This design was run with modified .lib files in place of the original ASAP7 PDK's. Gate delays, capacitances and power were changed (see the excerpt below), so these are not the results of the original ASAP7. The PDK's .lef, .gds and wire RC files are unchanged.

`config.mk`:
```
export PLATFORM = asap7
export DESIGN_NAME = prn_seq_ctrl
export DESIGN_NICKNAME = d
export VERILOG_FILES = /design/src/rtl/prn_seq_ctrl.sv
export SDC_FILE = /design/constraint.sdc
export NUM_CORES = 1
export LEC_CHECK = 0
export BC_NLDM_LIB_FILES = /design/modified/asap7sc7p5t_AO_RVT_FF_nldm_211120.lib /design/modified/asap7sc7p5t_INVBUF_RVT_FF_nldm_220122.lib /design/modified/asap7sc7p5t_OA_RVT_FF_nldm_211120.lib /design/modified/asap7sc7p5t_SIMPLE_RVT_FF_nldm_211120.lib /design/modified/asap7sc7p5t_SEQ_RVT_FF_nldm_220123.lib
export BUFFER_PORTS_ARGS = -buffer_cell BUFx2_ASAP7_75t_R
export CORE_MARGIN = 1.2
export CORE_UTILIZATION = 50
export CORNER = BC
export CTS_BUF_LIST = BUFx8_ASAP7_75t_R BUFx16f_ASAP7_75t_R
export DETAILED_ROUTE_END_ITERATION = 16
export MAX_ROUTING_LAYER = M5
export PLACE_DENSITY = 0.68
export SKIP_CTS_REPAIR_TIMING = 1
export SLEW_MARGIN = 30
export SYNTH_ARGS = -nofsm -noshare
export SYNTH_HDL_FRONTEND = slang
export SYNTH_SLANG_ARGS = --single-unit
```
`constraint.sdc`:
```
# times in ps, capacitances in fF
create_clock -name clk -period 765 [get_ports clk]
set_input_delay 38.25 -clock clk [delete_from_list [all_inputs] [get_ports clk]]
set_output_delay 38.25 -clock clk [all_outputs]
set_load 2 [all_outputs]
```
`src/rtl/prn_seq_ctrl.sv`:
```
`default_nettype none
// ============================================================================
// Module   : prn_seq_ctrl
// Brief    : Seed collection, serial load and chip stepping for the 115-bit
//            JNAV PRN generator, with per-period epoch and optional reload.
// Revision : 1.0 - initial release
// ============================================================================
module prn_seq_ctrl #(
    parameter int STATE_BITS = 115,
    parameter int SEED_BYTES = 15,
    parameter int CODE_LEN   = 10230,
    parameter int CNT_W      = 14
) (
    input  logic             clk,
    input  logic             rst_n,
    input  logic             start,
    input  logic             abort,
    input  logic             repeat_en,
    input  logic [7:0]       seed_data,
    input  logic             seed_valid,
    output logic             seed_ready,
    input  logic             chip_en,
    output logic             gen_load,
    output logic             gen_data,
    output logic             gen_run,
    output logic [CNT_W-1:0] chip_cnt,
    output logic             epoch,
    output logic             done,
    output logic             busy
);

    localparam int BYTE_W = (SEED_BYTES > 1) ? $clog2(SEED_BYTES) : 1;
    localparam int BIT_W  = $clog2(STATE_BITS);

    localparam logic [BYTE_W-1:0] c_last_byte = BYTE_W'(SEED_BYTES - 1);
    localparam logic [BIT_W-1:0]  c_last_bit  = BIT_W'(STATE_BITS - 1);
    localparam logic [CNT_W-1:0]  c_last_chip = CNT_W'(CODE_LEN - 1);

    typedef enum logic [1:0] {
        S_IDLE    = 2'd0,
        S_COLLECT = 2'd1,
        S_SHIFT   = 2'd2,
        S_RUN     = 2'd3
    } state_t;

    state_t                  r_state;
    logic [STATE_BITS-1:0]   r_seed;
    logic [BYTE_W-1:0]       r_byte_cnt;
    logic [BIT_W-1:0]        r_bit_cnt;

    state_t                  w_state;
    logic [STATE_BITS-1:0]   w_seed;
    logic [STATE_BITS-1:0]   w_seed_shift;
    logic [BYTE_W-1:0]       w_byte_cnt;
    logic [BIT_W-1:0]        w_bit_cnt;
    logic [BIT_W-1:0]        w_rd_idx;
    logic [CNT_W-1:0]        w_chip_cnt;
    logic                    w_load;
    logic                    w_data;
    logic                    w_run;
    logic                    w_epoch;
    logic                    w_done;

    // Bytes shift in from the bottom; the unused top bits of byte 0 fall off
    // the end, leaving byte 0[2:0] in the seed MSBs once all bytes are in.
    assign w_seed_shift = {r_seed[STATE_BITS-9:0], seed_data};
    // Bit presented on the cycle after the one currently on gen_data.
    assign w_rd_idx     = c_last_bit - r_bit_cnt - BIT_W'(1);

    always_comb begin
        w_state    = r_state;
        w_seed     = r_seed;
        w_byte_cnt = r_byte_cnt;
        w_bit_cnt  = r_bit_cnt;
        w_chip_cnt = chip_cnt;
        w_load     = 1'b0;
        w_data     = 1'b0;
        w_run      = 1'b0;
        w_epoch    = 1'b0;
        w_done     = 1'b0;

        if (abort) begin
            w_state    = S_IDLE;
            w_byte_cnt = '0;
            w_bit_cnt  = '0;
            w_chip_cnt = '0;
        end else begin
            case (r_state)
                S_IDLE: begin
                    w_byte_cnt = '0;
                    w_bit_cnt  = '0;
                    if (start) begin
                        w_state = S_COLLECT;
                    end
                end
                S_COLLECT: begin
                    if (seed_valid && seed_ready) begin
                        w_seed     = w_seed_shift;
                        w_byte_cnt = r_byte_cnt + BYTE_W'(1);
                        if (r_byte_cnt == c_last_byte) begin
                            w_state    = S_SHIFT;
                            w_byte_cnt = '0;
                            w_bit_cnt  = '0;
                            w_load     = 1'b1;
                            w_data     = w_seed_shift[STATE_BITS-1];
                        end
                    end
                end
                S_SHIFT: begin
                    if (r_bit_cnt == c_last_bit) begin
                        w_state    = S_RUN;
                        w_chip_cnt = '0;
                    end else begin
                        w_bit_cnt = r_bit_cnt + BIT_W'(1);
                        w_load    = 1'b1;
                        w_data    = r_seed[w_rd_idx];
                    end
                end
                S_RUN: begin
                    if (chip_en) begin
                        w_run = 1'b1;
                        if (chip_cnt == c_last_chip) begin
                            w_chip_cnt = '0;
                            w_epoch    = 1'b1;
                            if (repeat_en) begin
                                // Reload starts in the same cycle as the final chip pulse.
                                w_state   = S_SHIFT;
                                w_bit_cnt = '0;
                                w_load    = 1'b1;
                                w_data    = r_seed[STATE_BITS-1];
                            end else begin
                                w_state = S_IDLE;
                                w_done  = 1'b1;
                            end
                        end else begin
                            w_chip_cnt = chip_cnt + CNT_W'(1);
                        end
                    end
                end
                default: begin
                    w_state = S_IDLE;
                end
            endcase
        end
    end

    always_ff @(posedge clk or negedge rst_n) begin
        if (!rst_n) begin
            r_state    <= S_IDLE;
            r_seed     <= '0;
            r_byte_cnt <= '0;
            r_bit_cnt  <= '0;
            seed_ready <= 1'b0;
            gen_load   <= 1'b0;
            gen_data   <= 1'b0;
            gen_run    <= 1'b0;
            chip_cnt   <= '0;
            epoch      <= 1'b0;
            done       <= 1'b0;
            busy       <= 1'b0;
        end else begin
            r_state    <= w_state;
            r_seed     <= w_seed;
            r_byte_cnt <= w_byte_cnt;
            r_bit_cnt  <= w_bit_cnt;
            seed_ready <= (w_state == S_COLLECT);
            gen_load   <= w_load;
            gen_data   <= w_data;
            gen_run    <= w_run;
            chip_cnt   <= w_chip_cnt;
            epoch      <= w_epoch;
            done       <= w_done;
            busy       <= (w_state != S_IDLE);
        end
    end

endmodule
`default_nettype wire

```
`asap7_excerpts/config.mk`:
```
# Excerpt of asap7/config.mk
# A value set with ?= is a default, which the design's own settings replace.
export DONT_USE_CELLS          = *x1p*_ASAP7* *xp*_ASAP7*
export DONT_USE_CELLS          += SDF* ICG*
export PLACE_DENSITY ?= 0.60
export MIN_ROUTING_LAYER       ?= M2
export MIN_CLK_ROUTING_LAYER   ?= M4
export MAX_ROUTING_LAYER       ?= M7
```
`asap7_excerpts/tech.lef`:
```
# Excerpt of asap7/lef/asap7_tech_1x_201209.lef
LAYER M2
  TYPE ROUTING ;
  DIRECTION HORIZONTAL ;
  WIDTH 0.018 ;
  PITCH 0.045 0.036 ;
END M2
LAYER M3
  TYPE ROUTING ;
  DIRECTION VERTICAL ;
  PITCH 0.036 ;
  WIDTH 0.018 ;
END M3
LAYER M4
  TYPE ROUTING ;
  DIRECTION HORIZONTAL ;
  PITCH 0.048 ;
  WIDTH 0.024 ;
END M4
LAYER M5
  TYPE ROUTING ;
  DIRECTION VERTICAL ;
  PITCH 0.048 ;
  WIDTH 0.024 ;
END M5
LAYER M6
  TYPE ROUTING ;
  DIRECTION HORIZONTAL ;
  PITCH 0.064 ;
  WIDTH 0.032 ;
END M6
LAYER M7
  TYPE ROUTING ;
  DIRECTION VERTICAL ;
  PITCH 0.064 ;
  WIDTH 0.032 ;
  TYPE ROUTING ;
  DIRECTION VERTICAL ;
END M7
# Excerpt of asap7/lef/asap7sc7p5t_28_R_1x_220121a.lef
SITE asap7sc7p5t
  CLASS CORE ;
  SIZE 0.054 BY 0.270 ;
END asap7sc7p5t
```
`asap7_excerpts/setRC.tcl`:
```
# Excerpt of asap7/setRC.tcl
# kohm/um and fF/um, for estimates until the routed wires are extracted.
set_layer_rc -layer M2 -resistance 4.62311E-02 -capacitance 1.84542E-01
set_layer_rc -layer M3 -resistance 3.63251E-02 -capacitance 1.53955E-01
set_layer_rc -layer M4 -resistance 2.03083E-02 -capacitance 1.89434E-01
set_layer_rc -layer M5 -resistance 1.93005E-02 -capacitance 1.71593E-01
set_layer_rc -layer M6 -resistance 1.18619E-02 -capacitance 1.76146E-01
set_layer_rc -layer M7 -resistance 1.25311E-02 -capacitance 1.47030E-01
set_wire_rc -signal -resistance 3.23151E-02 -capacitance 1.73323E-01
set_wire_rc -clock -resistance 5.13971E-02 -capacitance 1.44549E-01
```
`asap7_excerpts/modified/cells.lib`:
```
/* modified .lib: these are not the original PDK's values */
/* Excerpt of the modified library that the flow read. It holds, for a selection of cell families,
   the type with the most total area after synthesis of run 1. Some cells of the worst setup path
   after synthesis of run 1 are included. Delay tables are given for some arcs of that path, cut to
   the rows and columns near its slews and loads. Of an arc's conditions, only those that set its
   delay on the path are kept. The other tables are samples, cut to their first index points. All
   files have the units and conditions of the first. Everything else is left out. */
/* /design/modified/asap7sc7p5t_AO_RVT_FF_nldm_211120.lib (modified) */
library (asap7sc7p5t_AO_RVT_FF_nldm_211120) {
  delay_model : table_lookup;
  capacitive_load_unit (1,ff);
  leakage_power_unit : "1pW";
  time_unit : "1ps";
  voltage_unit : "1V";
  input_threshold_pct_fall : 50;
  input_threshold_pct_rise : 50;
  nom_voltage : 0.77;
  output_threshold_pct_fall : 50;
  output_threshold_pct_rise : 50;
  slew_lower_threshold_pct_fall : 10;
  slew_lower_threshold_pct_rise : 10;
  slew_upper_threshold_pct_fall : 90;
  slew_upper_threshold_pct_rise : 90;
  lu_table_template (delay_template_7x7_x1) {
    variable_1 : input_net_transition;
    variable_2 : total_output_net_capacitance;
  }
  power_lut_template (power_template_7x7_x1) {
    variable_1 : input_transition_time;
    variable_2 : total_output_net_capacitance;
  }
  cell (AO21x1_ASAP7_75t_R) {
    area : 0.08748;
    pin (Y) {
      direction : output;
      function : "(A1 * A2) + (B)";
      timing () {
        related_pin : "A1";
        timing_sense : positive_unate;
        timing_type : combinational;
        cell_fall (delay_template_7x7_x1) {
          index_1 ("10, 20");
          index_2 ("0.72, 1.44");
          values ( \
            "26.3018, 29.9469", \
            "31.1053, 34.7803" \
          );
        }
      }
    }
    pin (A1) {
      direction : input;
      capacitance : 0.713009;
    }
    pin (A2) {
      direction : input;
      capacitance : 0.729299;
    }
    pin (B) {
      direction : input;
      capacitance : 0.729632;
    }
  }
  cell (AO31x2_ASAP7_75t_R) {
    area : 0.23328;
    pin (Y) {
      direction : output;
      function : "(A1 * A2 * A3) + (B)";
      timing () {
        related_pin : "A3";
        timing_sense : positive_unate;
        timing_type : combinational;
        cell_fall (delay_template_7x7_x1) {
          index_1 ("20, 40");
          index_2 ("1.44, 2.88, 5.76");
          values ( \
            "30.6893, 34.4319, 40.8161", \
            "36.2998, 40.1612, 46.6187" \
          );
        }
      }
    }
    pin (A1) {
      direction : input;
      capacitance : 1.4221;
    }
    pin (A2) {
      direction : input;
      capacitance : 1.33132;
    }
    pin (A3) {
      direction : input;
      capacitance : 1.31974;
    }
    pin (B) {
      direction : input;
      capacitance : 1.14537;
    }
  }
  cell (AO32x1_ASAP7_75t_R) {
    area : 0.11664;
    pin (Y) {
      direction : output;
      function : "(A1 * A2 * A3) + (B1 * B2)";
      timing () {
        related_pin : "A2";
        timing_sense : positive_unate;
        timing_type : combinational;
        when : "(A1 * A3 * !B1 * !B2)";
        cell_rise (delay_template_7x7_x1) {
          index_1 ("20, 40, 80");
          index_2 ("0.72, 1.44, 2.88");
          values ( \
            "33.0962, 37.3222, 44.6237", \
            "37.9733, 42.2824, 49.6954", \
            "44.855, 49.2458, 56.7247" \
          );
        }
      }
    }
    pin (A1) {
      direction : input;
      capacitance : 0.639323;
    }
    pin (A2) {
      direction : input;
      capacitance : 0.540198;
    }
    pin (A3) {
      direction : input;
      capacitance : 0.595065;
    }
    pin (B1) {
      direction : input;
      capacitance : 0.558795;
    }
    pin (B2) {
      direction : input;
      capacitance : 0.509552;
    }
  }
  cell (AOI21x1_ASAP7_75t_R) {
    area : 0.11664;
    leakage_power () {
      value : 46.8597;
    }
    pin (Y) {
      direction : output;
      function : "(!A1 * !B) + (!A2 * !B)";
      internal_power () {
        related_pin : "B";
        when : "(!A1 * !A2)";
        rise_power (power_template_7x7_x1) {
          index_1 ("5, 10, 20");
          index_2 ("0.36, 0.72, 1.44");
          values ( \
            "0.354032, 0.359244, 0.364662", \
            "0.348074, 0.350966, 0.356067", \
            "0.352701, 0.353736, 0.355592" \
          );
        }
      }
    }
    pin (A1) {
      direction : input;
      capacitance : 1.42576;
    }
    pin (A2) {
      direction : input;
      capacitance : 1.25324;
    }
    pin (B) {
      direction : input;
      capacitance : 1.42786;
    }
  }
}
/* /design/modified/asap7sc7p5t_INVBUF_RVT_FF_nldm_220122.lib (modified) */
library (asap7sc7p5t_INVBUF_RVT_FF_nldm_211120) {
  lu_table_template (delay_template_7x7_x1) {
    variable_1 : input_net_transition;
    variable_2 : total_output_net_capacitance;
  }
  cell (BUFx2_ASAP7_75t_R) {
    area : 0.0729;
    leakage_power () {
      value : 61.7548;
    }
    pin (Y) {
      direction : output;
      function : "A";
    }
    pin (A) {
      direction : input;
      capacitance : 0.484715;
    }
  }
  cell (BUFx3_ASAP7_75t_R) {
    area : 0.08748;
    pin (Y) {
      direction : output;
      function : "A";
      timing () {
        related_pin : "A";
        timing_sense : positive_unate;
        timing_type : combinational;
        cell_fall (delay_template_7x7_x1) {
          index_1 ("10, 20, 40");
          index_2 ("5.76, 11.52");
          values ( \
            "21.3703, 27.0338", \
            "25.0113, 30.6899", \
            "30.7137, 36.5041" \
          );
        }
      }
    }
    pin (A) {
      direction : input;
      capacitance : 0.582551;
    }
  }
  cell (INVx1_ASAP7_75t_R) {
    area : 0.04374;
    leakage_power () {
      value : 26.7453;
    }
    pin (Y) {
      direction : output;
      function : "!A";
      timing () {
        related_pin : "A";
        timing_sense : negative_unate;
        timing_type : combinational;
        cell_rise (delay_template_7x7_x1) {
          index_1 ("5, 10");
          index_2 ("0.72, 1.44");
          values ( \
            "5.50842, 7.60293", \
            "7.07598, 9.38648" \
          );
        }
      }
    }
    pin (A) {
      direction : input;
      capacitance : 0.724739;
    }
  }
}
/* /design/modified/asap7sc7p5t_OA_RVT_FF_nldm_211120.lib (modified) */
library (asap7sc7p5t_OA_RVT_FF_nldm_211120) {
  lu_table_template (delay_template_7x7_x1) {
    variable_1 : input_net_transition;
    variable_2 : total_output_net_capacitance;
  }
  cell (OA21x2_ASAP7_75t_R) {
    area : 0.10206;
    leakage_power () {
      value : 91.1626;
    }
    pin (Y) {
      direction : output;
      function : "(A1 * B) + (A2 * B)";
    }
    pin (A1) {
      direction : input;
      capacitance : 0.500869;
    }
    pin (A2) {
      direction : input;
      capacitance : 0.525277;
    }
    pin (B) {
      direction : input;
      capacitance : 0.51542;
    }
  }
  cell (OAI21x1_ASAP7_75t_R) {
    area : 0.11664;
    pin (Y) {
      direction : output;
      function : "(!A1 * !A2) + (!B)";
      timing () {
        related_pin : "A1";
        timing_sense : negative_unate;
        timing_type : combinational;
        cell_fall (delay_template_7x7_x1) {
          index_1 ("10, 20");
          index_2 ("0.72, 1.44");
          values ( \
            "9.30919, 11.7307", \
            "10.8175, 13.5695" \
          );
        }
      }
    }
    pin (A1) {
      direction : input;
      capacitance : 1.00376;
    }
    pin (A2) {
      direction : input;
      capacitance : 0.873925;
    }
    pin (B) {
      direction : input;
      capacitance : 1.1169;
    }
  }
}
/* /design/modified/asap7sc7p5t_SIMPLE_RVT_FF_nldm_211120.lib (modified) */
library (asap7sc7p5t_SIMPLE_RVT_FF_nldm_250407) {
  lu_table_template (delay_template_7x7) {
    variable_1 : input_net_transition;
    variable_2 : total_output_net_capacitance;
  }
  power_lut_template (power_template_7x7) {
    variable_1 : input_transition_time;
    variable_2 : total_output_net_capacitance;
  }
  cell (AND2x2_ASAP7_75t_R) {
    area : 0.08748;
    cell_leakage_power : 85.9061;
    leakage_power () {
      value : 85.9061;
    }
    pin (Y) {
      direction : output;
      function : "(A * B)";
      timing () {
        related_pin : "A";
        timing_sense : positive_unate;
        timing_type : combinational;
        cell_rise (delay_template_7x7) {
          index_1 ("5, 10");
          index_2 ("1.44, 2.88");
          values ( \
            "15.8326, 18.5436", \
            "16.8894, 19.5978" \
          );
        }
      }
      internal_power () {
        related_pin : "B";
        rise_power (power_template_7x7) {
          index_1 ("5, 10");
          index_2 ("1.44, 2.88");
          values ( \
            "0.617897, 0.638531", \
            "0.608554, 0.62659" \
          );
        }
      }
    }
    pin (A) {
      direction : input;
      capacitance : 0.616424;
    }
    pin (B) {
      direction : input;
      capacitance : 0.628942;
    }
  }
  cell (NAND2x1_ASAP7_75t_R) {
    area : 0.08748;
    cell_leakage_power : 33.5905;
    leakage_power () {
      value : 33.5905;
    }
    pin (Y) {
      direction : output;
      function : "(!A) + (!B)";
      timing () {
        related_pin : "B";
        timing_sense : negative_unate;
        timing_type : combinational;
        cell_rise (delay_template_7x7) {
          index_1 ("10, 20");
          index_2 ("0.72, 1.44");
          values ( \
            "12.7203, 16.1637", \
            "16.3753, 20.9292" \
          );
        }
      }
    }
    pin (A) {
      direction : input;
      capacitance : 0.927923;
    }
    pin (B) {
      direction : input;
      capacitance : 0.929273;
    }
  }
  cell (NOR2x1_ASAP7_75t_R) {
    area : 0.08748;
    cell_leakage_power : 26.6063;
    leakage_power () {
      value : 26.6063;
    }
    pin (Y) {
      direction : output;
      function : "(!A * !B)";
      timing () {
        related_pin : "A";
        timing_sense : negative_unate;
        timing_type : combinational;
        cell_rise (delay_template_7x7) {
          index_1 ("5, 10, 20");
          index_2 ("0.72, 1.44");
          values ( \
            "11.395, 14.5675", \
            "13.4417, 16.7155", \
            "16.0786, 19.9819" \
          );
        }
      }
    }
    pin (A) {
      direction : input;
      capacitance : 1.05676;
    }
    pin (B) {
      direction : input;
      capacitance : 1.07106;
    }
  }
  cell (OR3x1_ASAP7_75t_R) {
    area : 0.08748;
    cell_leakage_power : 66.9822;
    leakage_power () {
      value : 66.9822;
    }
    pin (Y) {
      direction : output;
      function : "(A) + (B) + (C)";
      timing () {
        related_pin : "A";
        timing_sense : positive_unate;
        timing_type : combinational;
        cell_rise (delay_template_7x7) {
          index_1 ("5, 10, 20");
          index_2 ("0.72, 1.44");
          values ( \
            "10.385, 12.5487", \
            "11.8479, 14.0144", \
            "13.8461, 16.0439" \
          );
        }
      }
    }
    pin (A) {
      direction : input;
      capacitance : 0.53603;
    }
    pin (B) {
      direction : input;
      capacitance : 0.502813;
    }
    pin (C) {
      direction : input;
      capacitance : 0.52994;
    }
  }
  cell (TIEHIx1_ASAP7_75t_R) {
    area : 0.04374;
    cell_leakage_power : 0.570798;
    leakage_power () {
      value : 0.570798;
    }
    pin (H) {
      direction : output;
      function : "1";
    }
  }
  cell (XNOR2x1_ASAP7_75t_R) {
    area : 0.17496;
    cell_leakage_power : 116.498;
    leakage_power () {
      value : 116.498;
    }
    pin (Y) {
      direction : output;
      function : "(A * B) + (!A * !B)";
      timing () {
        related_pin : "A";
        timing_sense : non_unate;
        timing_type : combinational;
        cell_rise (delay_template_7x7) {
          index_1 ("5, 10, 20");
          index_2 ("0.72, 1.44, 2.88");
          values ( \
            "12.9734, 16.44, 23.1014", \
            "15.7177, 19.1189, 25.7749", \
            "20.0508, 24.2673, 31.3794" \
          );
        }
      }
    }
    pin (A) {
      direction : input;
      capacitance : 1.34498;
    }
    pin (B) {
      direction : input;
      capacitance : 1.35939;
    }
  }
}
/* /design/modified/asap7sc7p5t_SEQ_RVT_FF_nldm_220123.lib (modified) */
library (asap7sc7p5t_SEQ_RVT_FF_nldm_220123) {
  lu_table_template (delay_template_7x7) {
    variable_1 : input_net_transition;
    variable_2 : total_output_net_capacitance;
  }
  power_lut_template (passive_power_template_7x1) {
    variable_1 : input_transition_time;
  }
  cell (DFFASRHQNx1_ASAP7_75t_R) {
    area : 0.37908;
    leakage_power () {
      value : 114.403;
    }
    pin (QN) {
      direction : output;
      function : "IQN";
      timing () {
        related_pin : "CLK";
        timing_sense : non_unate;
        timing_type : rising_edge;
        cell_fall (delay_template_7x7) {
          index_1 ("5, 10, 20");
          index_2 ("1.44, 2.88, 5.76, 11.52");
          values ( \
            "53.3817, 61.7187, 74.4347, 94.9419", \
            "55.4108, 63.7487, 76.4609, 96.9673", \
            "59.1015, 67.4508, 80.1636, 100.667" \
          );
        }
      }
    }
    pin (CLK) {
      direction : input;
      capacitance : 0.493089;
      internal_power () {
        when : "(!D * !RESETN * !SETN * !QN)";
        rise_power (passive_power_template_7x1) {
          index_1 ("5, 10, 20");
          values ( \
            "0.431505, 0.425261, 0.419214" \
          );
        }
      }
    }
    pin (D) {
      direction : input;
      capacitance : 0.61096;
    }
    pin (RESETN) {
      direction : input;
      capacitance : 0.786851;
    }
    pin (SETN) {
      direction : input;
      capacitance : 1.14117;
    }
    ff (IQN,IQNN) {
      clear : "!SETN";
      clocked_on : "CLK";
      next_state : "!D";
      preset : "!RESETN";
    }
  }
}
```
# results with the modified .lib
# Yosys cells after proc, flatten, opt, wreduce, memory -nomap -nowiden
# Cells that the tools add are included.
[totals]
output_inout_bits = 21
inputBits = 15
reg_bits = 149
elab_cells = 98
[op_classes]
n_bitwise = 1
add_sub_neg = 5
order_cmp = 1
eq_ne = 14
n_reduce_logical = 9
muxes = 56
[ops]
columns = ["cell", "count"]
rows = [
  ["$mux 14", 4],
  ["$mux 7", 7],
  ["$pmux 14 s2", 1],
  ["$pmux 7 s4", 1],
  ["$mux 1", 27],
  ["$ne 3x3->1 const B", 7],
  ["$mux 2", 8],
  ["$add 14x1->14 const B", 1],
  ["$eq 14x14->1 const B", 1],
  ["$mux 4", 3],
  ["$lt 7x8->1 const B", 1],
  ["$pmux 2 s4", 1],
  ["$pmux 4 s2", 1],
  ["$add 7x1->7 const B", 1],
  ["$bmux 1 s7", 1],
  ["$eq 7x7->1 const B", 1],
  ["$sub 7x1->7 const B", 1],
  ["$sub 7x7->7 const A", 1],
  ["$pmux 1 s3", 2],
  ["$reduce_and 3->1", 2],
  ["$reduce_and 6->1", 1],
  ["$reduce_bool 3->1", 2],
  ["$add 4x1->4 const B", 1],
  ["$eq 2x1->1 const B", 2],
  ["other kinds (7)", 8],
]

# Longest topological paths before layout
# Gate-level depths: netlist of run 1.
[logic_depth]
word_depth = 7
ltp_mapped = 10
mapped_depth_nobuf = 8

# Worst setup path before layout of run 1
# No wires, ideal clock.
[synth_path]
path_type = "reg-to-reg"
startpoint = "reg r_bit_cnt[0]"
endpoint = "reg gen_data"
period_less_slack_ps = 334.7
setup_time_ps = 20.2
path_buffers = 2
t_arrival_ps = 314.5
t_required_ps = 744.8
path_slack_ps = 430.3
stages_incl_launch_ff = 10
path_cell_list = "DFFASRHQNx1 -> BUFx3 -> BUFx3 -> NAND2x1 -> AO32x1 -> OAI21x1 -> AO31x2 -> AO21x1 -> NAND3x1 -> AO221x2"
[synth_via]
elab_chain_len = 7
elab_cells_between_ends = 8
cone_classes = "2 x add/sub; 1 x eq/ne; 5 x mux"
[synth_lines]
columns = ["item", "line_no", "rtl"]
rows = [
  ["start, declared", "49", "logic [BIT_W-1:0] r_bit_cnt;"],
  ["start signal, assigned", "165", "r_bit_cnt <= w_bit_cnt;"],
  ["$sub 7x7->7", "68", "assign w_rd_idx = c_last_bit - r_bit_cnt - BIT_W'(1);"],
  ["$sub 7x1->7", "68", ""],
  ["$bmux 1 s7", "116", "w_data = r_seed[w_rd_idx];"],
  ["$mux 1 (implied by the code)", "116", ""],
  ["$mux 1 (*)", "110", "if (r_bit_cnt == c_last_bit) begin"],
  ["$pmux 1 s3 (*)", "88", "case (r_state)"],
  ["$mux 1 (*)", "82", "if (abort) begin"],
  ["named net w_data", "59", "logic w_data;"],
  ["end signal, assigned", "168", "gen_data <= w_data;"],
  ["end, declared", "24", "output logic gen_data,"],
]
# The timed path passes the listed nets; every way through them passes the cells marked *. The select of a mux whose other input is x is not followed.
# A chain may end at the register's enable or synchronous reset.

# Worst setup path after layout of run 1
# Same ends and word-level chain as after synthesis.

# The excerpt's cells in the synthesized netlist of run 1
[synth_cell_usage]
columns = ["lib_cell", "count", "total_area_um2"]
rows = [
  ["DFFASRHQNx1", 149, 56.483],
  ["AND2x2", 149, 13.035],
  ["AOI21x1", 98, 11.431],
  ["AO21x1", 83, 7.261],
  ["NAND2x1", 41, 3.587],
  ["BUFx2", 40, 2.916],
  ["OR3x1", 29, 2.537],
  ["OA21x2", 23, 2.347],
  ["INVx1", 52, 2.274],
  ["OAI21x1", 11, 1.283],
  ["NOR2x1", 12, 1.050],
  ["XNOR2x1", 5, 0.875],
  ["BUFx3", 9, 0.787],
  ["AO31x2", 2, 0.467],
  ["AO32x1", 4, 0.467],
  ["TIEHIx1", 1, 0.044],
  ["other types (24)", 105, 11.635],
  ["all cells", 813, 118.477],
]

# Worst setup path after synthesis of run 1, arc by arc
# No wires, ideal clock.
[synth_path_start]
path_type = "reg-to-reg"
launch_clk_at_ps = 0.0
[synth_path_arcs]
columns = ["lib_cell", "arc", "edges", "input_transition_ps", "load_cap_fF", "arc_delay_ps"]
rows = [
  ["DFFASRHQNx1", "CLK to QN", "rise to fall", 0.0, 3.53, 62.6],
  ["BUFx3", "A to Y", "fall to fall", 39.5, 6.24, 31.1],
  ["BUFx3", "A to Y", "fall to fall", 17.1, 7.17, 25.4],
  ["NAND2x1", "B to Y", "fall to rise", 17.9, 0.54, 14.5],
  ["AO32x1", "A2 to Y", "rise to rise", 24.6, 1.00, 35.9],
  ["OAI21x1", "A1 to Y", "rise to fall", 19.7, 1.32, 13.0],
  ["AO31x2", "A3 to Y", "fall to fall", 30.9, 1.43, 33.7],
  ["AO21x1", "A1 to Y", "fall to fall", 12.2, 1.10, 29.3],
  ["NAND3x1", "C to Y", "fall to rise", 15.3, 0.59, 22.7],
  ["AO221x2", "A1 to Y", "rise to rise", 24.5, 0.61, 46.3],
]
[synth_capture]
t_arrival_ps = 314.5
t_required_ps = 744.8
path_slack_ps = 430.3

# results with the modified .lib
==> out/metrics.yaml, run 1 <==
floorplan:
  die_width_um: 17.79
  fp.coreArea_um2: 231.9
  die-area_um2: 316.6
  io_pins: 36
  die_y_um: 17.79
  num_rows: 56
  start_util_pct: 51.09
setup_path:
  worst_path_max_delay_cell: "INVx2"
  cp-end-kind: "flip-flop"
  required_ps: 812
  arrival_ps: 550
  critPathMaxStageDelay_ps: 101
  reg2reg_depth: 9
  crit_chain: "BUFx3 > INVx2 > NAND2x1 > AO33x2 > OAI21x1 > AO31x2 > AO21x1 > NAND3x1 > AO221x2"
  timing.rr.end: "gen_data"
  worstReg2RegStart: "r_bit_cnt[0]"
  cp_max_fo: 59
  worst-setup-path-type: "reg2reg"
  r2r_slack_ps: 263
  start_kind: "flip-flop"
routing:
  routedWlPerCell_um: 1.962
  drc_errors: 0
  m2_length_um: 903
  drt-total-wl_um: 2174
  m4_length_um: 139
  via_count: 7832
  drt_first_pass_iters: 4
  viasPerCell: 7.069
  drtIter0Drc: 169
  antenna_left: 0
  route.m3.wl_um: 1097
yosys:
  synth_fa_ha_area_share_pct: 0
  syn_inst: 813
  synthSimpleGateAreaFrac_pct: 22.45
  synth_area_um2: 118.5
  synth_comb_area_leader: "compound AO/OA/AOI/OAI gates"
  ys_top_cells_by_area: "DFFASRHQNx1 48%, AND2x2 11%, AOI21x1 9.6%"
  yosysUniqueCellTypes: 40
  syn_area_per_cell_um2: 0.1457
  ys_warn_count: 1
  synth-xor-area-share_pct: 1.280
  yosysSeqAreaShare_pct: 47.67
  async_flop_share_pct: 100.0
  synth-seq-cells: 149
  synth_compound_area_share_pct: 22.62
  synth_top_area_cell: "DFFASRHQNx1"
  synth_top_area_share_pct: 47.67
  synth_ff_type: "DFFASRHQNx1"
cells_and_area:
  fillers: 1273
  n_antenna_cell: 0
  final_nets: 998
  syn2layout_area_growth_pct: 14.32
  stdcell_area_um2: 135.4
  drive_gt1_share_pct: 31.02
outcome:
  outcome: "finished with violations"
  violations: "hold timing"
clock_network:
  path_clk_slew_ps: 14
  clock-root-buffer: "BUFx8"
  clock_latency_ps: 68
  cts_sinks: 149
  cts_buffers: 17
  htree_levels: 4
  cts_tree: "built"
  cts_max_path_buffers: 2
power_and_ir_drop:
  p_per_area_mw_per_mm2: 5560
  peakVddDrop_mv: 2.030
  leakagePower_nw: 56.80
timing:
  rsz0062_at_grt: "no"
  holdWs_ps: -3.300
  tightestPinTransition_ps: 207.9
  timing_hold_violations_final: 5
  period_needed_ps: 502.2
  setup_viol_count_final: 0
  fin_crit_sh_pct: 65.64
  finClkSkew_ps: 6.168
  report.final.slew_viol_count: 0
  finalSetupTns_ps: 0
  max_clock_freq_mhz: 1991
  slew-limit-headroom_pct: 35.02
placed_design:
  placed_area_um2: 126.9
  place_congestion: 0.5812
  io_buffer_count: 35
  post-dp-hpwl_um: 1405
global_routing:
  grt_util_all_layers_pct: 11.04
  grt_max_degree: 127
  grt.overflow.total: 0
  grt_pass1_wl_um: 3572
  first_global_vias: 6963
worst_hold_path:
  hold_class: "in2async"
flow_run:
  drv_cap: 0
[cells by family (layout without fill, tap and decap cells)]
logic type / Yosys count / count (layout)
and+or+nand+nor: 297 / 297
DFF: 149 / 149
AOI/OAI and AO/OA: 248 / 248
buffers and inverters: 109 / 144
other: 1 / 149
xor gates and xnor gates: 9 / 9
[state kept, by name, indices dropped and copies added, names as in the netlist]
signal,cells
r_bit_cnt,7
gen_load,1
gen_run,1
chip_cnt,14
busy,1
r_state,2
r_byte_cnt,4
r_seed,115
seed_ready,1
done,1
gen_data,1
epoch,1
[stage by stage]
stage          utilization [%]  setup WS (ps)  std cells  total power (W)
4_1_cts                  57.56          265.4       1091        0.0007538
5_1_grt                  58.41          243.5       1108        0.0007707
2_1_floorplan                -          430.3        961        0.0004267
3_3_place_gp             54.73          272.6       1059        0.0004404
3_5_place_dp             54.73          266.3       1059        0.0004408
6_report                 58.41          262.8       1108        0.0007530
[cells in the final DEF (no fill, tap or decap), types with 4 or more instances in the layout]
cell           n
AND2x2       149
DFFASRHQNx1  149
TIEHIx1      149
AOI21x1       98
AO21x1        83
INVx1         53
BUFx2         48
NAND2x1       40
OR3x1         29
AND3x1        26
OA21x2        23
BUFx16f       19
OR2x2         17
OA211x2       13
NOR2x1        12
OAI21x1       11
INVx3          6
INVx4          6
OR4x1          5
OR5x1          5
XNOR2x1        5
AO221x1        5
AND4x1         5
AO32x1         4
BUFx3          4
[metal layers]
metal / up-vias / part of all wire [%] / global-route usage [%]
M7: - / 0 / -
M6: 0 / 0 / -
M5: 0 / 1.6 / 1.551
M4: 38 / 6.4 / 1.900
M3: 359 / 50 / 16.79
M2: 4518 / 42 / 21.24
M1: 2917 / - / -
[critical path, delay by kind of cell, from the launching register on]
kind                   cells  cell delay [ps]
AOI/OAI and AO/OA          5              179
DFF                        1               50
and+or+nand+nor            2               71
buffers and inverters      2              160
[worst max-delay path by stage]
stage,startpoint,to,slack (ps)
2_1_floorplan,r_bit_cnt[0],gen_data,430
3_3_place_gp,r_bit_cnt[0],gen_data,273
3_5_place_dp,r_bit_cnt[0],gen_data,266
4_1_cts,r_bit_cnt[0],gen_data,265
5_1_grt,r_bit_cnt[0],gen_data,244
6_report,r_bit_cnt[0],gen_data,263
[cell type report]
class	count	area (um^2)	share of cell area [%]
tap	112	3.266	2.411
multi-input combinational	554	54.98	40.59
timing repair buffer	58	5.249	3.875
clock buffer	17	5.307	3.918
clock inverter	15	1.239	0.9150
sequential	149	56.48	41.70
tie	149	6.517	4.812
inverter	54	2.406	1.776
[synth_stat cells (13+ instances only)]
cell	n
OR3x1	29
AOI21x1	98
AO21x1	83
NAND2x1	41
INVx1	52
AND3x1	27
OA211x2	13
DFFASRHQNx1	149
OR2x2	17
BUFx2	40
OA21x2	23
AND2x2	149
[power breakdown]
group	internal (W)	switching (W)	total, W	leakage (nW)
Combinational	0.0000370	0.0000393	0.0000763	41.3
Clock	0.000179	0.000138	0.000317	4.55
Sequential	0.000341	0.0000184	0.000360	10.9
Total	0.000557	0.000196	0.000753	56.8
Power figures use the tool's default switching activity.
==> run 2, diff against run 1 <==
Settings changed: PLACE_DENSITY 0.68 to 0.7.
Clock period 765 ps to 458 ps, I/O delays scaled along.
# results with the modified .lib
==> run 2 against run 1 <==
Against the previous run: the flow now finishes without violations; clock skew is 8.3 ps higher; worst hold slack better by 5.8 ps; worst setup slack worse by 190 ps; clock-buffer cell count stayed put; clock power is 78% higher; sequential cell count stayed put; maximum frequency is 32% higher; sequential share of layout area is 1.1 points lower; critical endpoint unchanged; highest routed layer unchanged.
==> out/metrics.yaml, run 2 (synthesized netlist as in run 1, its figures left out) <==
routing:
  drt_first_pass_iters: 4  # unchanged
  route.m3.wl_um: 1132  # was 1097 um
  drtIter0Drc: 165  # was 169
  antenna_left: 0  # unchanged
  routedWlPerCell_um: 1.973  # was 1.962 um
  viasPerCell: 6.997  # was 7.069
  drc_errors: 0  # unchanged
  drt-total-wl_um: 2253  # was 2174 um
  via_count: 7991  # was 7832
  m2_length_um: 901  # was 903 um
  m4_length_um: 179  # was 139 um
setup_path:
  r2r_slack_ps: 76  # was 263 ps
  cp-end-kind: "flip-flop"  # unchanged
  start_kind: "flip-flop"  # unchanged
  worstReg2RegStart: "r_bit_cnt[0]"  # unchanged
  required_ps: 505  # was 812 ps
  worst-setup-path-type: "reg2reg"  # unchanged
  timing.rr.end: "gen_data"  # unchanged
  arrival_ps: 429  # was 550 ps
  reg2reg_depth: 9  # unchanged
  cp_max_fo: 58  # was 59
  crit_path_start: "r_bit_cnt[0]"  # unchanged
timing:
  timing_hold_violations_final: 0  # was 5
  max_clock_freq_mhz: 2619  # was 1991 MHz
  slew-limit-headroom_pct: 45.32  # was 35.02%
  fin_ws_ps: 76.22  # was 262.8 ps
  report.final.slew_viol_count: 0  # unchanged
  holdWs_ps: 2.490  # was -3.300 ps
  rsz0062_at_grt: "no"  # unchanged
  tightestPinTransition_ps: 175.0  # was 207.9 ps
  period_needed_ps: 381.8  # was 502.2 ps
  finalSetupTns_ps: 0  # unchanged
  setup_viol_count_final: 0  # unchanged
  fin_crit_sh_pct: 83.36  # was 65.64%
  finClkSkew_ps: 14.49  # was 6.168 ps
floorplan:
  start_util_pct: 51.09  # unchanged
  die_y_um: 17.79  # unchanged
  die_width_um: 17.79  # unchanged
  io_pins: 36  # unchanged
  fp.coreArea_um2: 231.9  # unchanged
  num_rows: 56  # unchanged
  die-area_um2: 316.6  # unchanged
global_routing:
  first_global_vias: 7011  # was 6963
  grt_max_degree: 74  # was 127
  grt_util_all_layers_pct: 11.30  # was 11.04%
  grt.overflow.total: 0  # unchanged
  grt_pass1_wl_um: 3614  # was 3572 um
worst_hold_path:
  whs_endpoint: "epoch"
  hp-start: "abort"
  hold_class: "in2reg"  # was in2async
  hold_depth: 5
placed_design:
  pre_cts_slack_ps: 85.03  # was 266.3 ps
  post-dp-hpwl_um: 1523  # was 1405 um
  place_congestion: 0.6236  # was 0.5812
  io_buffer_count: 35  # unchanged
cells_and_area:
  final_nets: 1032  # was 998
  reg_top3: "r_seed (115), chip_cnt (14), r_bit_cnt (7)"  # unchanged
  mostFrequentLayoutCells: "149 x AND2x2, 149 x DFFASRHQNx1, 149 x TIEHIx1"  # unchanged
  syn2layout_area_growth_pct: 17.44  # was 14.32%
  drive_gt1_share_pct: 33.40  # was 31.02%
  largest_reg_flops: 115  # unchanged
  n_antenna_cell: 0  # unchanged
  top_register: "r_seed"  # unchanged
power_and_ir_drop:
  p_per_area_mw_per_mm2: 9359  # was 5560 mW/mm^2
  finalPower_w: 0.001302  # was 0.0007530 W
  leakagePower_nw: 58.52  # was 56.80 nW
  peakVddDrop_mv: 4.254  # was 2.030 mV
clock_network:
  clock_latency_ps: 75  # was 68 ps
  cts_max_path_buffers: 2  # unchanged
  cts_buffers: 17  # unchanged
  cts_sinks: 149  # unchanged
  htree_levels: 4  # unchanged
  path_clk_slew_ps: 13  # was 14 ps
  clock-root-buffer: "BUFx8"  # unchanged
  cts_tree: "built"  # unchanged
outcome:
  outcome: "completed"  # was finished with violations
flow_run:
  drv_cap: 0  # unchanged
[run 2: area by class of cell]
class,count,area [um^2]
timing repair buffer,92,7.757
clock inverter,15,2.420
multi-input combinational,554,54.98
fill,1183,92.74
clock buffer,17,5.307
inverter,54,2.406
tap,112,3.266
sequential,149,56.48
tie,149,6.517
[run 2: worst max path at each step]
stage / depth (start not counted) / endpoint
3_3_place_gp: 9 / chip_cnt[12]
3_5_place_dp: 9 / chip_cnt[12]
2_1_floorplan: 9 / gen_data
6_report: 9 / gen_data
4_1_cts: 9 / chip_cnt[12]
5_1_grt: 9 / gen_data
[run 2: per-stage QoR]
step / util, % / cells / cell area (um^2)
2_1_floorplan: - / 961 / 125.0
3_3_place_gp: 55.20 / 1070 / 128.0
3_5_place_dp: 55.20 / 1070 / 128.0
4_1_cts: 58.53 / 1102 / 135.7
5_1_grt: 60.00 / 1142 / 139.1
6_report: 60.00 / 1142 / 139.1
[run 2: power by group]
part | total (W) | leakage [nW] | switching, W | internal, W
sequential | 0.000600 | 10.9 | 0.0000313 | 0.000568
combinational | 0.000140 | 42.8 | 0.0000695 | 0.0000702
clock | 0.000563 | 4.84 | 0.000253 | 0.000310
total | 0.00130 | 58.5 | 0.000354 | 0.000948
[run 2: critical path, stage by stage (launching register included)]
cell,delay [ps]
DFFASRHQNx1,63
BUFx6f,35
AND2x2,33
AOI21x1,15
AO32x1,47
OAI21x1,14
AO31x2,36
AO21x1,28
NAND3x1,24
AO221x2,48
[run 2: layer usage]
metal	share of wire, %	vias to the layer above	GRT usage (%)
M7	0	-	-
M6	0	0	-
M5	1.7	0	1.841
M4	7.9	49	2.156
M3	50	404	16.91
M2	40	4553	21.67
M1	-	2985	-
==> run 3, diff against run 2 <==
Clock period 458 ps to 310 ps, I/O delays scaled along.
# results with the modified .lib
==> run 3 against run 2 <==
Against the previous run: the flow now finishes with violations (setup timing); clock power is 42% higher; sequential share of layout area is 2.7 points lower; worst setup slack worse by 120 ps; global-route usage is 0.21 points higher; clock skew is 8.8 ps lower; register-to-register slack worse by 120 ps; utilization is 4.3 points higher; largest power group unchanged; clock-buffer cell count stayed put; via count is 4.8% higher.
==> out/metrics.yaml, run 3 (synthesized netlist as in run 1, its figures left out) <==
timing:
  max_clock_freq_mhz: 2835  # was 2619 MHz
  holdWs_ps: 0.1690  # was 2.490 ps
  finClkSkew_ps: 5.661  # was 14.49 ps
  rsz0062_at_grt: "yes"  # was no
  period_needed_ps: 352.7  # was 381.8 ps
  slew-limit-headroom_pct: 50.56  # was 45.32%
  fin_crit_sh_pct: 113.8  # was 83.36%
  setup_viol_count_final: 19  # was 0
  report.final.slew_viol_count: 0  # unchanged
  timing_hold_violations_final: 0  # unchanged
  tightestPinTransition_ps: 158.2  # was 175.0 ps
  fin_ws_ps: -42.73  # was 76.22 ps
setup_path:
  start_kind: "flip-flop"  # unchanged
  critPathMaxStageDelay_ps: 67  # was 63 ps
  worst-setup-path-type: "reg2reg"  # unchanged
  required_ps: 355  # was 505 ps
  crit_buf_inv: 4  # was 1
  worst_path_max_delay_cell: "DFFASRHQNx1"  # unchanged
  worstReg2RegStart: "r_bit_cnt[0]"  # unchanged
  crit_chain: "BUFx3 > INVx3 > BUFx4f > BUFx3 > AO21x1 > AO221x1 > OAI22x1 > OR3x1 > AND5x1 > AO221x2"  # was BUFx6f > AND2x2 > AOI21x1 > AO32x1 > OAI21x1 > AO31x2 > AO21x1 > NAND3x1 > AO221x2
  cp-end-kind: "flip-flop"  # unchanged
  timing.rr.end: "gen_data"  # unchanged
  arrival_ps: 398  # was 429 ps
  reg2reg_depth: 10  # was 9
  cp_common_cell: "BUFx3"
  cp_max_fo: 24  # was 58
  r2r_slack_ps: -43  # was 76 ps
  crit_family: "compound AO/OA/AOI/OAI gates"  # unchanged
placed_design:
  place_congestion: 0.6259  # was 0.6236
  post-dp-hpwl_um: 1635  # was 1523 um
  io_buffer_count: 35  # unchanged
  pre_cts_slack_ps: -32.84  # was 85.03 ps
  placed_area_um2: 138.6  # was 128.0 um^2
clock_network:
  htree_levels: 4  # unchanged
  clock_latency_ps: 68  # was 75 ps
  cts_buffers: 17  # unchanged
  cts_sinks: 149  # unchanged
  cts_max_path_buffers: 2  # unchanged
  clock-root-buffer: "BUFx8"  # unchanged
  cts_tree: "built"  # unchanged
  path_clk_slew_ps: 13  # about the same
routing:
  drt-total-wl_um: 2328  # was 2253 um
  drc_errors: 0  # unchanged
  antenna_left: 0  # unchanged
  drtIter0Drc: 210  # was 165
  routedWlPerCell_um: 1.855  # was 1.973 um
  viasPerCell: 6.670  # was 6.997
  drt_first_pass_iters: 5  # was 4
  via_count: 8371  # was 7991
outcome:
  outcome: "finished with violations"  # was completed
  violations: "setup timing"
global_routing:
  grt_max_degree: 71  # was 74
  grt_pass1_wl_um: 3702  # was 3614 um
  grt.overflow.total: 0  # unchanged
  first_global_vias: 7489  # was 7011
  grt_util_all_layers_pct: 11.51  # was 11.30%
floorplan:
  die_y_um: 17.79  # unchanged
  io_pins: 36  # unchanged
  fp.coreArea_um2: 231.9  # unchanged
  die-area_um2: 316.6  # unchanged
  die_width_um: 17.79  # unchanged
  start_util_pct: 51.09  # unchanged
  num_rows: 56  # unchanged
cells_and_area:
  stdcell_area_um2: 149.1  # was 139.1 um^2
  largest_reg_flops: 115  # unchanged
  final_nets: 1145  # was 1032
  reg_top3: "r_seed (115), chip_cnt (14), r_bit_cnt (7)"  # unchanged
  n_antenna_cell: 0  # unchanged
  drive_gt1_share_pct: 40.07  # was 33.40%
  final_util_pct: 64.31  # was 60.00%
  syn2layout_area_growth_pct: 25.87  # was 17.44%
  mostFrequentLayoutCells: "149 x AND2x2, 149 x DFFASRHQNx1, 149 x TIEHIx1"  # unchanged
  top_register: "r_seed"  # unchanged
power_and_ir_drop:
  leakagePower_nw: 69.33  # was 58.52 nW
  finalPower_w: 0.001908  # was 0.001302 W
  p_per_area_mw_per_mm2: 12790  # was 9359 mW/mm^2
  peakVddDrop_mv: 5.830  # was 4.254 mV
worst_hold_path:
  hold_class: "in2reg"  # unchanged
  hp-start: "seed_data[1]"  # was abort
  hold_depth: 4  # was 5
  whs_endpoint: "r_seed[1]"  # was epoch
flow_run:
  drv_cap: 0  # unchanged
-- run 3: cell count changes in the layout (fill, tap and decap cells not counted), moves of 2 or more --
cell and delta:
BUFx12f +2, BUFx4f +2, BUFx2 -2, BUFx3 +102, BUFx6f +11, INVx3 +2
BUFx16f -2, CKINVDCx6p67 -3
-- run 3: per-layer routing --
metal	up-vias	routed length, um	global-route usage (%)	part of all wire, %
M4	55	163	1.900	7.0
M2	4716	914	21.07	39
M7	-	0	-	0
M6	0	0	-	0
M1	3210	-	-	-
M3	390	1208	18.44	52
M5	0	42	1.626	1.8
-- run 3: area by class of cell --
type,count,area (um^2)
fillers,1216,82.76
flip-flops and latches,149,56.48
multi-input cells,554,55.08
repair buffers,205,18.25
tie cells,149,6.517
clock buffers,17,5.307
well taps,112,3.266
inverters,54,2.420
clock inverters,15,1.793
-- run 3: worst max-delay path by stage --
stage / start / end / slack (ps) / cells after the start
after CTS: r_bit_cnt[0] / gen_data / -39 / 10
after floorplan: r_bit_cnt[0] / gen_data / -19 / 9
after detailed placement: r_bit_cnt[2] / gen_data / -33 / 9
final: r_bit_cnt[0] / gen_data / -43 / 10
after global placement: r_bit_cnt[2] / gen_data / -35 / 9
after global routing: r_bit_cnt[2] / gen_data / -50 / 9
-- run 3: worst reg2reg max path, delay by kind of cell, from the launching register on --
family	cells	stage delay [ps]
flops	1	67
compound gates	4	119
simple gates	2	50
buf+inv	4	97
-- run 3: per-stage QoR --
stage,cells,setup TNS [ps]
final,1255,-369.0
after global routing,1255,-439.0
after CTS,1214,-343.5
after detailed placement,1182,-221.8
after global placement,1182,-206.6
after floorplan,961,-23.53
-- run 3: power by group --
group	total, W	switching (W)	internal [W]
Clock	0.000802	0.000355	0.000447
Combinational	0.000226	0.000113	0.000114
Sequential	0.000879	0.0000378	0.000842
Total	0.00191	0.000505	0.00140
